===== config.mk =====
export PLATFORM = asap7
export DESIGN_NAME = seven_seg_scanner
export DESIGN_NICKNAME = d
export VERILOG_FILES = /design/src/rtl/seven_seg_scanner.sv
export SDC_FILE = /design/constraint.sdc
export NUM_CORES = 1
export LEC_CHECK = 0
export BUFFER_PORTS_ARGS = -buffer_cell BUFx2_ASAP7_75t_R
export CORE_ASPECT_RATIO = 0.7
export CORE_UTILIZATION = 34
export CORNER = WC
export CTS_CLUSTER_SIZE = 12
export DETAILED_ROUTE_END_ITERATION = 8
export GPL_TIMING_DRIVEN = 0
export PLACE_DENSITY_LB_ADDON = 0.3
export SYNTH_ARGS = -nofsm -noshare
export SYNTH_HDL_FRONTEND = slang
export SYNTH_SLANG_ARGS = --single-unit

===== constraint.sdc =====
# times in ps, capacitances in fF
create_clock -name clk -period 1080 [get_ports clk]
set_clock_uncertainty 15 [all_clocks]
set_input_delay 108 -clock clk [delete_from_list [all_inputs] [get_ports clk]]
set_output_delay 108 -clock clk [all_outputs]
set_load 5 [all_outputs]

===== src/rtl/seven_seg_scanner.sv =====
// Four-digit time-multiplexed driver for a common-anode 7-segment display.
// Scans snapshotted digit codes onto shared anode/segment lines with per-slot blanking.
`timescale 1ns/1ps

module seven_seg_scanner #(
  parameter int TICKS_PER_DIGIT = 100000,
  parameter int BLANK_TICKS     = 1000
) (
  input  logic        clk,
  input  logic        reset,
  input  logic        enable,
  input  logic [15:0] digits,
  input  logic [3:0]  dp_in,
  input  logic        blank_lz,
  output logic [3:0]  anodes,
  output logic [7:0]  segments,
  output logic        frame_tick
);

  localparam int                  CNT_W    = (TICKS_PER_DIGIT > 2) ? $clog2(TICKS_PER_DIGIT) : 1;
  localparam logic [CNT_W-1:0]    TERM_CNT = CNT_W'(TICKS_PER_DIGIT - 1);
  localparam logic [CNT_W:0]      BLANK_V  = (CNT_W + 1)'(BLANK_TICKS);

  // Active-low g..a pattern for a hex digit.
  function automatic logic [6:0] glyph(input logic [3:0] code);
    logic [6:0] g;
    case (code)
      4'h0: g = 7'h40;
      4'h1: g = 7'h79;
      4'h2: g = 7'h24;
      4'h3: g = 7'h30;
      4'h4: g = 7'h19;
      4'h5: g = 7'h12;
      4'h6: g = 7'h02;
      4'h7: g = 7'h78;
      4'h8: g = 7'h00;
      4'h9: g = 7'h10;
      4'hA: g = 7'h08;
      4'hB: g = 7'h03;
      4'hC: g = 7'h46;
      4'hD: g = 7'h21;
      4'hE: g = 7'h06;
      default: g = 7'h0E;
    endcase
    return g;
  endfunction

  // Bit n set when digit n is a leading zero; digit 0 always stays visible.
  function automatic logic [3:0] lz_mask(input logic [15:0] d);
    logic [3:0] m;
    m[3] = (d[15:12] == 4'h0);
    m[2] = m[3] && (d[11:8] == 4'h0);
    m[1] = m[2] && (d[7:4] == 4'h0);
    m[0] = 1'b0;
    return m;
  endfunction

  logic [CNT_W-1:0] r_tick_cnt;
  logic [1:0]       r_idx;
  logic [15:0]      r_shadow_digits;
  logic [3:0]       r_shadow_dp;
  logic             r_wrap;

  logic             w_last;
  logic             w_in_blank;
  logic             w_lz_blank;
  logic [3:0]       w_digit;
  logic             w_dp;
  logic [3:0]       w_lz_mask;
  logic [3:0]       w_anodes_nxt;
  logic [7:0]       w_segments_nxt;
  logic             w_frame_tick_nxt;

  assign w_last = (r_tick_cnt == TERM_CNT);

  generate
    if (BLANK_TICKS == 0) begin : g_no_blank
      assign w_in_blank = 1'b0;
    end else begin : g_blank
      assign w_in_blank = ({1'b0, r_tick_cnt} < BLANK_V);
    end
  endgenerate

  // Slot counter, digit index and frame snapshot
  always_ff @(posedge clk or posedge reset) begin
    if (reset) begin
      r_tick_cnt      <= '0;
      r_idx           <= 2'd0;
      r_shadow_digits <= 16'h0000;
      r_shadow_dp     <= 4'h0;
      r_wrap          <= 1'b0;
    end else if (!enable) begin
      r_tick_cnt <= '0;
      r_idx      <= 2'd0;
      r_wrap     <= 1'b0;
    end else begin
      r_wrap <= w_last && (r_idx == 2'd3);
      if (w_last) begin
        r_tick_cnt <= '0;
        r_idx      <= r_idx + 2'd1;
        if (r_idx == 2'd3) begin
          r_shadow_digits <= digits;
          r_shadow_dp     <= dp_in;
        end
      end else begin
        r_tick_cnt <= r_tick_cnt + 1'b1;
      end
    end
  end

  assign w_digit    = r_shadow_digits[{r_idx, 2'b00} +: 4];
  assign w_dp       = r_shadow_dp[r_idx];
  assign w_lz_mask  = lz_mask(r_shadow_digits);
  assign w_lz_blank = blank_lz && w_lz_mask[r_idx];

  always_comb begin
    w_anodes_nxt     = 4'hF;
    w_segments_nxt   = 8'hFF;
    w_frame_tick_nxt = 1'b0;
    if (enable) begin
      w_frame_tick_nxt = r_wrap;
      if (!w_in_blank && !w_lz_blank) begin
        w_anodes_nxt   = ~(4'b0001 << r_idx);
        w_segments_nxt = {~w_dp, glyph(w_digit)};
      end
    end
  end

  // Output register stage: one clk behind the counter state
  always_ff @(posedge clk or posedge reset) begin
    if (reset) begin
      anodes     <= 4'hF;
      segments   <= 8'hFF;
      frame_tick <= 1'b0;
    end else begin
      anodes     <= w_anodes_nxt;
      segments   <= w_segments_nxt;
      frame_tick <= w_frame_tick_nxt;
    end
  end

endmodule

# Word-level counts from Yosys, hierarchy flattened
# Memories as Yosys holds them, arrays and structs flattened.
# Index checks and enable logic that the tools add are counted.
# totals
regBits	53
romBits	112
inputBits	24
out_inout_bits	13
elab_cells	45
mem_count	1
# memory_table
memory	depth	word_bits	rd	rd_clocked_by_memory_dff	write_ports	line	source
(no name shown)	16	7	1	0	0	27	case (code)
# op_classes
addsub	2
magnitude_cmp	2
eq_ne	3
shifts	2
mux	14
bitwise	2
reduce_logical	11
# op_table
cell	count
two-way mux 17 bit	2
adder 17 x 1 -> 17 bit, second input constant	1
equality test 17 bit, second input constant	1
less-than comparator 17 x 10 -> 1 bit, second input constant	1
two-way mux 8 bit	2
variable part select 16 x 5 -> 4 bit	1
zero test 4 bit	3
two-way mux 4 bit	2
logical AND 1 bit	5
binary-select mux 1 bit (select 2 bit)	2
two-way mux 1 bit	4
two-way mux 2 bit	2
inverter 4 bit	1
<< shifter 1 x 2 -> 4 bit, first input constant	1
less-than comparator 2 x 3 -> 1 bit, second input constant	1
AND reduction 3 bit	1
adder 2 x 1 -> 2 bit, second input constant	1
equality test 2 bit, second input constant	1
zero test 1 bit	2
inequality test 2 x 1 -> 1 bit, second input constant	1
inverter 1 bit	1

# Longest topological paths before layout
# Gate-level depths: netlist (run 1).
# logic_depth
ltp_word	10
ltp_mapped	8
ltp_nobuf	5

# Least setup slack after synthesis (run 1)
# Ideal clock, no wire load.
# synth_path
kind	register to register
start	register r_tick_cnt[0]
end	register r_tick_cnt[16]
setup_time_ps	33.4
arrival_time_ps	414.4
t_required_ps	1031.6
setup_slack_ps	617.2
stages_incl_launch_ff	7
path_buffers	1
synth_period_minus_slack_ps	462.8
path_cell_list	DFFASRHQNx1 > OR5x1 > BUFx6f > OR3x1 > OR3x1 > XOR2x2 > AND2x4
# synth_via
elab_chain_cells	3
elab_cells_between_ends	4
classes_between	add/sub (1); eq/ne (1); mux (2)
# synth_rtl
item	line	source
start, declared	58	logic [CNT_W-1:0] r_tick_cnt;
start signal, assigned	106	r_tick_cnt <= r_tick_cnt + 1'b1;
adder 17 x 1 -> 17 bit / equality test 17 bit (equally long branches)	106, 74	
two-way mux 17 bit (*)	98	if (w_last) begin
two-way mux 17 bit (*)	92	end else if (!enable) begin
# Every way passes the cells marked *; elsewhere a longest branch is shown, timed or not.
# A chain may end at the register's enable or synchronous reset.

# Worst setup path in the final report (run 1)
# Same ends and word-level chain as after synthesis.

==> results of run 1 <==
kinds of logic (layout without fill, tap and decap cells):
group                    Yosys count  after routing
AO/OA/AOI/OAI                     55             55
other                              1             53
XOR/XNOR                           5              5
buffers and inverters             35             80
adder cells (fa/ha/maj)            1              1
AND/OR/NAND/NOR                  116            116
flip-flops                        53             53
flip-flops by register name, indices dropped and copies added (netlist names):
register and cells:
r_shadow_dp 4, segments 8, r_wrap 1, r_idx 2, r_shadow_digits 16, r_tick_cnt 17
frame_tick 1, anodes 4
layer usage:
layer  track usage  vias to the layer above  part of all wire
M1               -                     1048                 -
M2           0.144                     1498              0.48
M3          0.0891                      143              0.41
M4          0.0241                       19             0.096
M5          0.0123                        0             0.019
M6               0                        0                 0
M7               0                        -                 0
layout make-up:
type	instances	area, µm²
repair buffers	38	3.27
fillers	591	67.1
plain buffers	11	1.06
well taps	66	1.92
tie cells	53	2.32
multi-input cells	177	18.8
clock buffers	7	0.758
inverters	24	1.09
flip-flops and latches	53	20.1
Yosys cell counts, drive strengths merged (3+ instances only):
library cell / instances
AO211: 8
AND3: 20
AND4: 6
NOR2: 6
BUF: 11
OA211: 6
OAI21: 3
OA21: 21
OR2: 8
OR4: 3
AO221: 3
XOR2: 3
AO21: 7
OR3: 11
INV: 24
DFFASRHQN: 53
NAND2: 37
AND2: 19
OR5: 3
worst max path at each step:
stage / from / end / depth (start not counted)
after floorplan: reset / anodes[0]$_DFF_PP1_ / 1
after global placement: reset / segments[7]$_DFF_PP1_ / 2
after detailed placement: r_tick_cnt[3]$_DFF_PP0_ / r_tick_cnt[16]$_DFF_PP0_ / 6
after CTS: r_tick_cnt[3]$_DFF_PP0_ / r_tick_cnt[16]$_DFF_PP0_ / 6
after global routing: r_tick_cnt[0]$_DFF_PP0_ / r_tick_cnt[16]$_DFF_PP0_ / 6
final: r_tick_cnt[0]$_DFF_PP0_ / r_tick_cnt[16]$_DFF_PP0_ / 6
stage by stage:
| stage | std cells | instance area [µm²] | worst slack (ps) |
|---|---|---|---|
| floorplan | 318 | 43.4 | 601 |
| detailed placement | 422 | 48.6 | 600 |
| global route | 429 | 49.3 | 580 |
| finish | 429 | 49.3 | 592 |
| global placement | 420 | 47.9 | 486 |
| CTS | 429 | 49.3 | 593 |
power by group:
part | switching, µW | leakage (µW) | internal [µW]
registers | 0.276 | 0.138 | 33.7
logic | 2.77 | 0.404 | 1.87
clock network | 12.9 | 0.0125 | 9.72
worst reg2reg max path: stages (launching register included):
cell         delay (ps)
DFFASRHQNx1         123
OR5x1                77
BUFx6f               38
OR3x1                68
OR3x1                60
XOR2x2               55
AND2x4               26
cells in the final DEF (no fill, tap or decap), types with 5 or more instances in the layout:
| master | count |
|---|---|
| BUFx2 | 44 |
| AO211x2 | 8 |
| AND3x1 | 19 |
| BUFx4 | 5 |
| TIEHIx1 | 53 |
| DFFASRHQNx1 | 53 |
| AND2x2 | 18 |
| INVx1 | 22 |
| NAND2x1 | 37 |
| OA21x2 | 21 |
| OA211x2 | 6 |
| OR2x2 | 8 |
| AND4x1 | 6 |
| NOR2x1 | 6 |
| OR3x1 | 11 |
| AO21x1 | 7 |
==> results.sh, run 1 <==
export IMPL_die_h_um=11.2
export IMPL_post_cts_setup_buffer_count=0
export IMPL_cts_tree="done"
export IMPL_p_leak_uw=0.554
export IMPL_finalPower_uw=61.8
export IMPL_syn_cell_area_um2=41.1
export IMPL_grt_use_total=0.0546
export IMPL_post_route_util=0.424
export IMPL_r2r_setup_slack_ps=592
export IMPL_reg2reg_depth=6
export IMPL_hold_violations=0
export IMPL_rsz0062_at_grt="no"
export IMPL_core_area_um2=116
export IMPL_cts_buffers=5
export IMPL_ys_seq_area_frac=0.489
export IMPL_critPathBufInv=1
export IMPL_synth_xor_area_share=0.0195
export IMPL_avgViaCountPerCell=6.31
export IMPL_hp_class="in -> async"
export IMPL_cts_reportedPaths_clkPinSlew_ps=39
export IMPL_fmax_mhz=2050
export IMPL_crit_path_top_delay_cell="DFFASRHQNx1"
export IMPL_synth_area_leaders="DFFASRHQNx1 (49%), NAND2x1 (7.9%), OA21x2 (5.2%), AO211x2 (4.5%), AND3x1 (4.0%)"
export IMPL_power_density_mw_per_mm2=1250
export IMPL_fin_crit_sh=0.452
export IMPL_critPathArrivalTime_ps=529
export IMPL_wl_um=727
export IMPL_peakVddDrop_mv=0.440
export IMPL_critPathMaxStageDelay_ps=123
export IMPL_period_needed_ps=488
export IMPL_synth_compound_area_share=0.178
export IMPL_synth_comb_area_leader="simple AND/OR/NAND/NOR gates"
export IMPL_grt_max_degree=30
export IMPL_tns_ps=0
export IMPL_insertion_delay_ps=84
export IMPL_cp_top_family="simple AND/OR/NAND/NOR gates"
export IMPL_crit_top_cell="OR3x1"
export IMPL_finalSetupViolations=0
export IMPL_ys_types=34
export IMPL_htree_levels=2
export IMPL_io_buffers=36
export IMPL_fp_dieW_um=15.1
export IMPL_slew_headroom=0.609
export IMPL_async_flop_share=1.00
export IMPL_floorplan_initialDensity=0.353
export IMPL_grt_first_pass_wirelength_um=1200
export IMPL_worstReg2RegStart="r_tick_cnt[0]$_DFF_PP0_"
export IMPL_r2r_end="r_tick_cnt[16]$_DFF_PP0_"
export IMPL_rows=33
export IMPL_critPathLaunchType="register"
export IMPL_hold_ws_ps=33.9
export IMPL_final_max_slew_viol_count=0
export IMPL_syn_inst=266
export IMPL_synth_simple_area_share=0.257
export IMPL_netlist_area_leader_share=0.489
export IMPL_drv_cap=0
export IMPL_vias=2708
export IMPL_synth_top_flop_cell="DFFASRHQNx1"
export IMPL_cts_resized=0
export IMPL_yosysWarnings=1
export IMPL_grt_pass1_vias=2528
export IMPL_ioPinCount=37
export IMPL_ys_ff_latch=53
export IMPL_worst_path_max_fanout=10
export IMPL_nets=387
export IMPL_worstMarginPinSlew_ps=125
export IMPL_hold_buffers=0
export IMPL_wl_per_cell_um=1.69
export IMPL_outcome="finished, final reports clean"
export IMPL_m2Wirelength_um=347
export IMPL_critPathCaptureType="register"
export IMPL_grt_overflow_total=0
export IMPL_synth_area_leader_cell="DFFASRHQNx1"
export IMPL_clock_path_buffers=2
export IMPL_routed_wl_m4_um=70
export IMPL_drc_errors=0
export IMPL_syn_to_final_growth_pct=20.1
export IMPL_hpwl_um=563
export IMPL_dieArea_um2=170
export IMPL_clock_sinks=53
export IMPL_drt_initial_drc_count=63
export IMPL_synth_fa_ha_area_frac=0.00319
export IMPL_root_buffer="BUFx4"
export IMPL_path_cells="OR5x1 > BUFx6f > OR3x1 > OR3x1 > XOR2x2 > AND2x4"
export IMPL_drive_gt1_frac=0.355
export IMPL_drt_pass1_iter_count=2
export IMPL_crit_required_ps=1122
export IMPL_final_antenna_net_count=0
export IMPL_worstSetupPathType="reg -> reg"
export IMPL_gp_congestion=0.540
export IMPL_diodes=0
export IMPL_wl_m3_um=295
export IMPL_syn_area_per_cell_um2=0.154
(Power assumes the default switching activity.)
==> inputs of run 2 (changes only) <==
==> constraint.sdc (replaced) <==
# times in ps, capacitances in fF
create_clock -name clk -period 480 [get_ports clk]
set_clock_uncertainty 15 [all_clocks]
set_input_delay 48 -clock clk [delete_from_list [all_inputs] [get_ports clk]]
set_output_delay 48 -clock clk [all_outputs]
set_load 5 [all_outputs]
==> results.sh, run 2 (synthesized netlist as in run 1, its figures left out) <==
export IMPL_rsz0062_at_grt="no"
export IMPL_routed_wl_m4_um=62
export IMPL_final_max_slew_viol_count=0
export IMPL_insertion_delay_ps=84
export IMPL_cts_tree="done"
export IMPL_regArea_um2=20.1
export IMPL_vias=2892
export IMPL_top_regs="r_tick_cnt (17), r_shadow_digits (16), segments (8)"
export IMPL_avgViaCountPerCell=6.06
export IMPL_nets=435
export IMPL_largest_register_ff_count=17
export IMPL_syn_to_final_growth_pct=28.6
export IMPL_critPathArrivalTime_ps=509
export IMPL_worstSetupPathType="reg -> reg"
export IMPL_dieArea_um2=170
export IMPL_grt_use_total=0.0566
export IMPL_critPathLaunchType="register"
export IMPL_root_buffer="BUFx4"
export IMPL_finalSetupViolations=0
export IMPL_wl_um=776
export IMPL_m2Wirelength_um=370
export IMPL_p_leak_uw=0.604
export IMPL_placedCellCount=422
export IMPL_multi_input_area_um2=18.8
export IMPL_ioPinCount=37
export IMPL_clock_path_buffers=2
export IMPL_grt_first_pass_wirelength_um=1240
export IMPL_p_sw_frac=0.260
export IMPL_core_area_um2=116
export IMPL_hp_class="in -> reg"
export IMPL_fmax_mhz=2140
export IMPL_share_comb_of_total_power=0.112
export IMPL_drive_gt1_frac=0.433
export IMPL_p_int_uw=105
export IMPL_crit_path_top_delay_cell="DFFASRHQNx1"
export IMPL_diodes=0
export IMPL_hold_violations=0
export IMPL_die_h_um=11.2
export IMPL_mostFrequentLayoutCell="BUFx2"
export IMPL_drt_initial_drc_count=63
export IMPL_p_seq_frac=0.531
export IMPL_outcome="finished, final reports clean"
export IMPL_top_register="r_tick_cnt"
export IMPL_floorplan_initialDensity=0.353
export IMPL_period_needed_ps=467
export IMPL_wl_per_cell_um=1.63
export IMPL_power_density_mw_per_mm2=2710
export IMPL_grt_max_degree=30
export IMPL_critPathCaptureType="register"
export IMPL_htree_levels=2
export IMPL_crit_required_ps=523
export IMPL_slew_headroom=0.610
export IMPL_fin_crit_sh=0.972
export IMPL_peakVddDrop_mv=1.01
export IMPL_grt_overflow_total=0
export IMPL_worst_path_max_fanout=10
export IMPL_instances_no_fill=477
export IMPL_post_route_util=0.454
export IMPL_grt_pass1_vias=2652
export IMPL_power_share_clock=0.357
export IMPL_cts_buffers=5
export IMPL_final_antenna_net_count=0
export IMPL_cts_reportedPaths_clkPinSlew_ps=39
export IMPL_rows=33
export IMPL_wl_m3_um=329
export IMPL_drv_cap=0
export IMPL_drt_pass1_iter_count=4
export IMPL_io_buffers=36
export IMPL_fill_cells=583
export IMPL_clock_sinks=53
export IMPL_fp_dieW_um=15.1
export IMPL_gp_congestion=0.540
export IMPL_p_sw_uw=37.3
export IMPL_final_cell_mix="BUFx2 (92), DFFASRHQNx1 (53), TIEHIx1 (53)"
export IMPL_drc_errors=0
export IMPL_critPathMaxStageDelay_ps=102
export IMPL_path_cells="OR5x1 > BUFx6f > OR3x2 > OR3x1 > XOR2x2 > AND2x4"
export IMPL_worstMarginPinSlew_ps=125
export IMPL_hpwl_um=563
export IMPL_tns_ps=0
run 2: metrics by stage:
step                      power [µW]  cell area [µm²]  hold slack (ps)  setup WS (ps)
after global routing             149             52.9            0.101           1.82
after detailed placement        89.9             48.6             65.6          0.155
after CTS                        143             51.2           0.0201           2.12
after floorplan                 85.1             43.4             33.6           17.2
final                            143             52.9             4.34           13.3
after global placement          88.7             47.9             63.1          -54.2
run 2: per-layer routing:
layer / share of wire / vias to the layer above / GRT usage
M2: 0.48 / 1600 / 0.149
M7: 0 / - / 0
M5: 0.017 / 0 / 0.0108
M3: 0.42 / 128 / 0.0960
M1: - / 1144 / -
M6: 0 / 0 / 0
M4: 0.080 / 20 / 0.0229
run 2: repair_timing:
action                     CTS  global route
hold endpoints to repair    50            22
setup buffers                4             5
resized for setup            0             1
setup endpoints to repair    1            16
hold buffers                22            17
run 2: cell type report:
class                   count  share of cell area
plain buffers              11              0.0201
flip-flops and latches     53               0.380
repair buffers             86               0.128
inverters                  24              0.0207
clock buffers               7              0.0143
tie cells                  53              0.0439
multi-input cells         177               0.356
well taps                  66              0.0364
run 2: final timing paths:
kind	start	endpoint	slack (ps)	cells after the start
max	r_tick_cnt[4]$_DFF_PP0_	r_tick_cnt[16]$_DFF_PP0_	13	6
min	dp_in[0]	r_shadow_dp[0]$_DFFE_PP0P_	4	3
max reg2reg	r_tick_cnt[4]$_DFF_PP0_	r_tick_cnt[16]$_DFF_PP0_	13	6
min reg2reg	r_wrap$_DFF_PP0_	frame_tick$_DFF_PP0_	64	1
max in group asynchronous	reset	segments[7]$_DFF_PP1_	332	6
min in group asynchronous	reset	r_tick_cnt[14]$_DFF_PP0_	26	5
run 2: power groups by stage:
stage               sequential, µW  clock (µW)  combinational [µW]
global route                  76.1        55.4                17.1
finish                        76.2        51.1                16.1
CTS                           76.2        52.5                13.9
floorplan                     79.1           0                6.02
detailed placement            79.0           0                10.9
global placement              79.3           0                9.40
run 2: critical path: cells and delay by family (launching register included):
family	cells	cell delay (ps)
XOR/XNOR	1	54
buffers and inverters	1	37
flip-flops	1	102
AND/OR/NAND/NOR	4	230
==> inputs of run 3 (changes only) <==
--- a/config.mk
+++ b/config.mk
@@ -6,6 +6,8 @@
 export NUM_CORES = 1
 export LEC_CHECK = 0
 export BUFFER_PORTS_ARGS = -buffer_cell BUFx2_ASAP7_75t_R
+export CELL_PAD_IN_SITES_DETAIL_PLACEMENT = 1
+export CELL_PAD_IN_SITES_GLOBAL_PLACEMENT = 1
 export CORE_ASPECT_RATIO = 0.7
 export CORE_UTILIZATION = 34
 export CORNER = WC
==> results.sh, run 3 (synthesized netlist as in run 1, its figures left out) <==
export IMPL_drt_pass1_iter_count=3
export IMPL_outcome="finished, final reports clean"
export IMPL_critPathCaptureType="register"
export IMPL_drive_gt1_frac=0.439
export IMPL_io_buffers=36
export IMPL_mostFrequentLayoutCell="BUFx2"
export IMPL_grt_max_degree=22
export IMPL_busiest_layer="M2"
export IMPL_fin_crit_sh=0.978
export IMPL_hp_class="in -> reg"
export IMPL_p_leak_uw=0.605
export IMPL_drc_errors=0
export IMPL_floorplan_initialDensity=0.353
export IMPL_vias=2902
export IMPL_dieArea_um2=170
export IMPL_hold_violations=0
export IMPL_cts_buffers=5
export IMPL_finalSetupViolations=0
export IMPL_drt_initial_drc_count=62
export IMPL_power_share_clock=0.369
export IMPL_htree_levels=2
export IMPL_avgViaCountPerCell=6.03
export IMPL_p_int_uw=105
export IMPL_nets=438
export IMPL_clock_sinks=53
export IMPL_fill_cells=760
export IMPL_p_sw_frac=0.275
export IMPL_rsz0062_at_grt="no"
export IMPL_share_comb_of_total_power=0.110
export IMPL_syn_to_final_growth_pct=29.1
export IMPL_final_max_slew_viol_count=0
export IMPL_final_cell_mix="BUFx2 (94), DFFASRHQNx1 (53), TIEHIx1 (53)"
export IMPL_wl_per_cell_um=1.67
export IMPL_finalPower_uw=146
export IMPL_worst_path_max_fanout=10
export IMPL_fmax_mhz=2130
export IMPL_hpwl_um=572
export IMPL_grt_pass1_vias=2769
export IMPL_grt_use_total=0.0611
export IMPL_die_h_um=11.2
export IMPL_peakVddDrop_mv=1.32
export IMPL_critPathLaunchType="register"
export IMPL_rows=33
export IMPL_grt_first_pass_wirelength_um=1320
export IMPL_wl_um=801
export IMPL_clock_path_buffers=2
export IMPL_insertion_delay_ps=86
export IMPL_power_density_mw_per_mm2=2750
export IMPL_top_register="r_tick_cnt"
export IMPL_drv_cap=0
export IMPL_grt_util_m2=0.154
export IMPL_fp_dieW_um=15.1
export IMPL_m4_usage=0.0192
export IMPL_critPathArrivalTime_ps=512
export IMPL_ioPinCount=37
export IMPL_root_buffer="BUFx4"
export IMPL_slew_headroom=0.608
export IMPL_gp_congestion=0.535
export IMPL_worstMarginPinSlew_ps=125
export IMPL_use_m3=0.110
export IMPL_top_regs="r_tick_cnt (17), r_shadow_digits (16), segments (8)"
export IMPL_final_antenna_net_count=0
export IMPL_period_needed_ps=470
export IMPL_p_seq_frac=0.521
export IMPL_hold_ws_ps=2.81
export IMPL_diodes=0
export IMPL_p_sw_uw=40.2
export IMPL_largest_register_ff_count=17
export IMPL_crit_required_ps=523
export IMPL_core_area_um2=116
export IMPL_worstSetupPathType="reg -> reg"
export IMPL_grt_overflow_total=0
export IMPL_cts_reportedPaths_clkPinSlew_ps=45
export IMPL_cts_tree="done"
==> run 3: worst paths after layout <==
path                                    startpoint                              to  slack, ps  depth (start not counted)
setup / recovery           r_tick_cnt[2]$_DFF_PP0_        r_tick_cnt[16]$_DFF_PP0_         10                          6
hold / removal                           digits[4]  r_shadow_digits[4]$_DFFE_PP0P_          3                          3
setup reg to reg           r_tick_cnt[2]$_DFF_PP0_        r_tick_cnt[16]$_DFF_PP0_         10                          6
hold reg to reg                   r_wrap$_DFF_PP0_            frame_tick$_DFF_PP0_         62                          1
max in group asynchronous                    reset  r_shadow_digits[7]$_DFFE_PP0P_        306                          6
min in group asynchronous                    reset            frame_tick$_DFF_PP0_         12                          4
==> run 3: cell type report <==
type | count | area [µm²] | share of cell area
timing repair buffer | 89 | 6.87 | 0.129
clock inverter | 2 | 0.160 | 0.00302
clock buffer | 6 | 0.685 | 0.0129
sequential | 53 | 20.1 | 0.379
buffer | 11 | 1.06 | 0.0201
tap | 66 | 1.92 | 0.0363
tie | 53 | 2.32 | 0.0437
multi-input combinational | 177 | 18.8 | 0.355
inverter | 24 | 1.09 | 0.0206
==> run 3: worst max-delay path, cell delays in order (launching register included) <==
cell and delay (ps):
DFFASRHQNx1 107, OR5x1 79, BUFx6f 38, OR3x2 66, OR3x1 56, XOR2x2 54, AND2x4 26
==> run 3: repair_timing <==
action	in CTS	in global routing
endpoints found under the hold margin	35	0
hold buffers	43	0
setup buffers	4	4
resized for setup	0	1
endpoints found under the setup margin	1	21
pin swaps	0	0
==> run 3: power groups by stage <==
| stage | Combinational (µW) | Clock, µW | Sequential (µW) |
|---|---|---|---|
| finish | 16.1 | 53.9 | 76.1 |
| global route | 17.3 | 58.3 | 76.1 |
| CTS | 15.8 | 55.9 | 76.1 |
| detailed placement | 10.6 | 0 | 79.0 |
| global placement | 9.42 | 0 | 79.3 |
| floorplan | 6.02 | 0 | 79.1 |
==> run 3: stage by stage <==
stage | util | cell area (µm²) | setup WS, ps | cells | TNS, ps
after detailed placement | 0.416 | 48.5 | 1.88 | 422 | 0
after global routing | 0.456 | 53.0 | 0.826 | 481 | 0
after floorplan | - | 43.4 | 17.2 | 318 | 0
final | 0.456 | 53.0 | 10.4 | 481 | 0
after global placement | 0.411 | 47.9 | -60.7 | 420 | -720
after CTS | 0.453 | 52.7 | 0.974 | 477 | 0
==> run 3: metal layers <==
metal | share of wire | routed length, µm
M7 | 0 | 0
M6 | 0 | 0
M4 | 0.069 | 55
M2 | 0.47 | 377
M3 | 0.43 | 348
M5 | 0.026 | 21
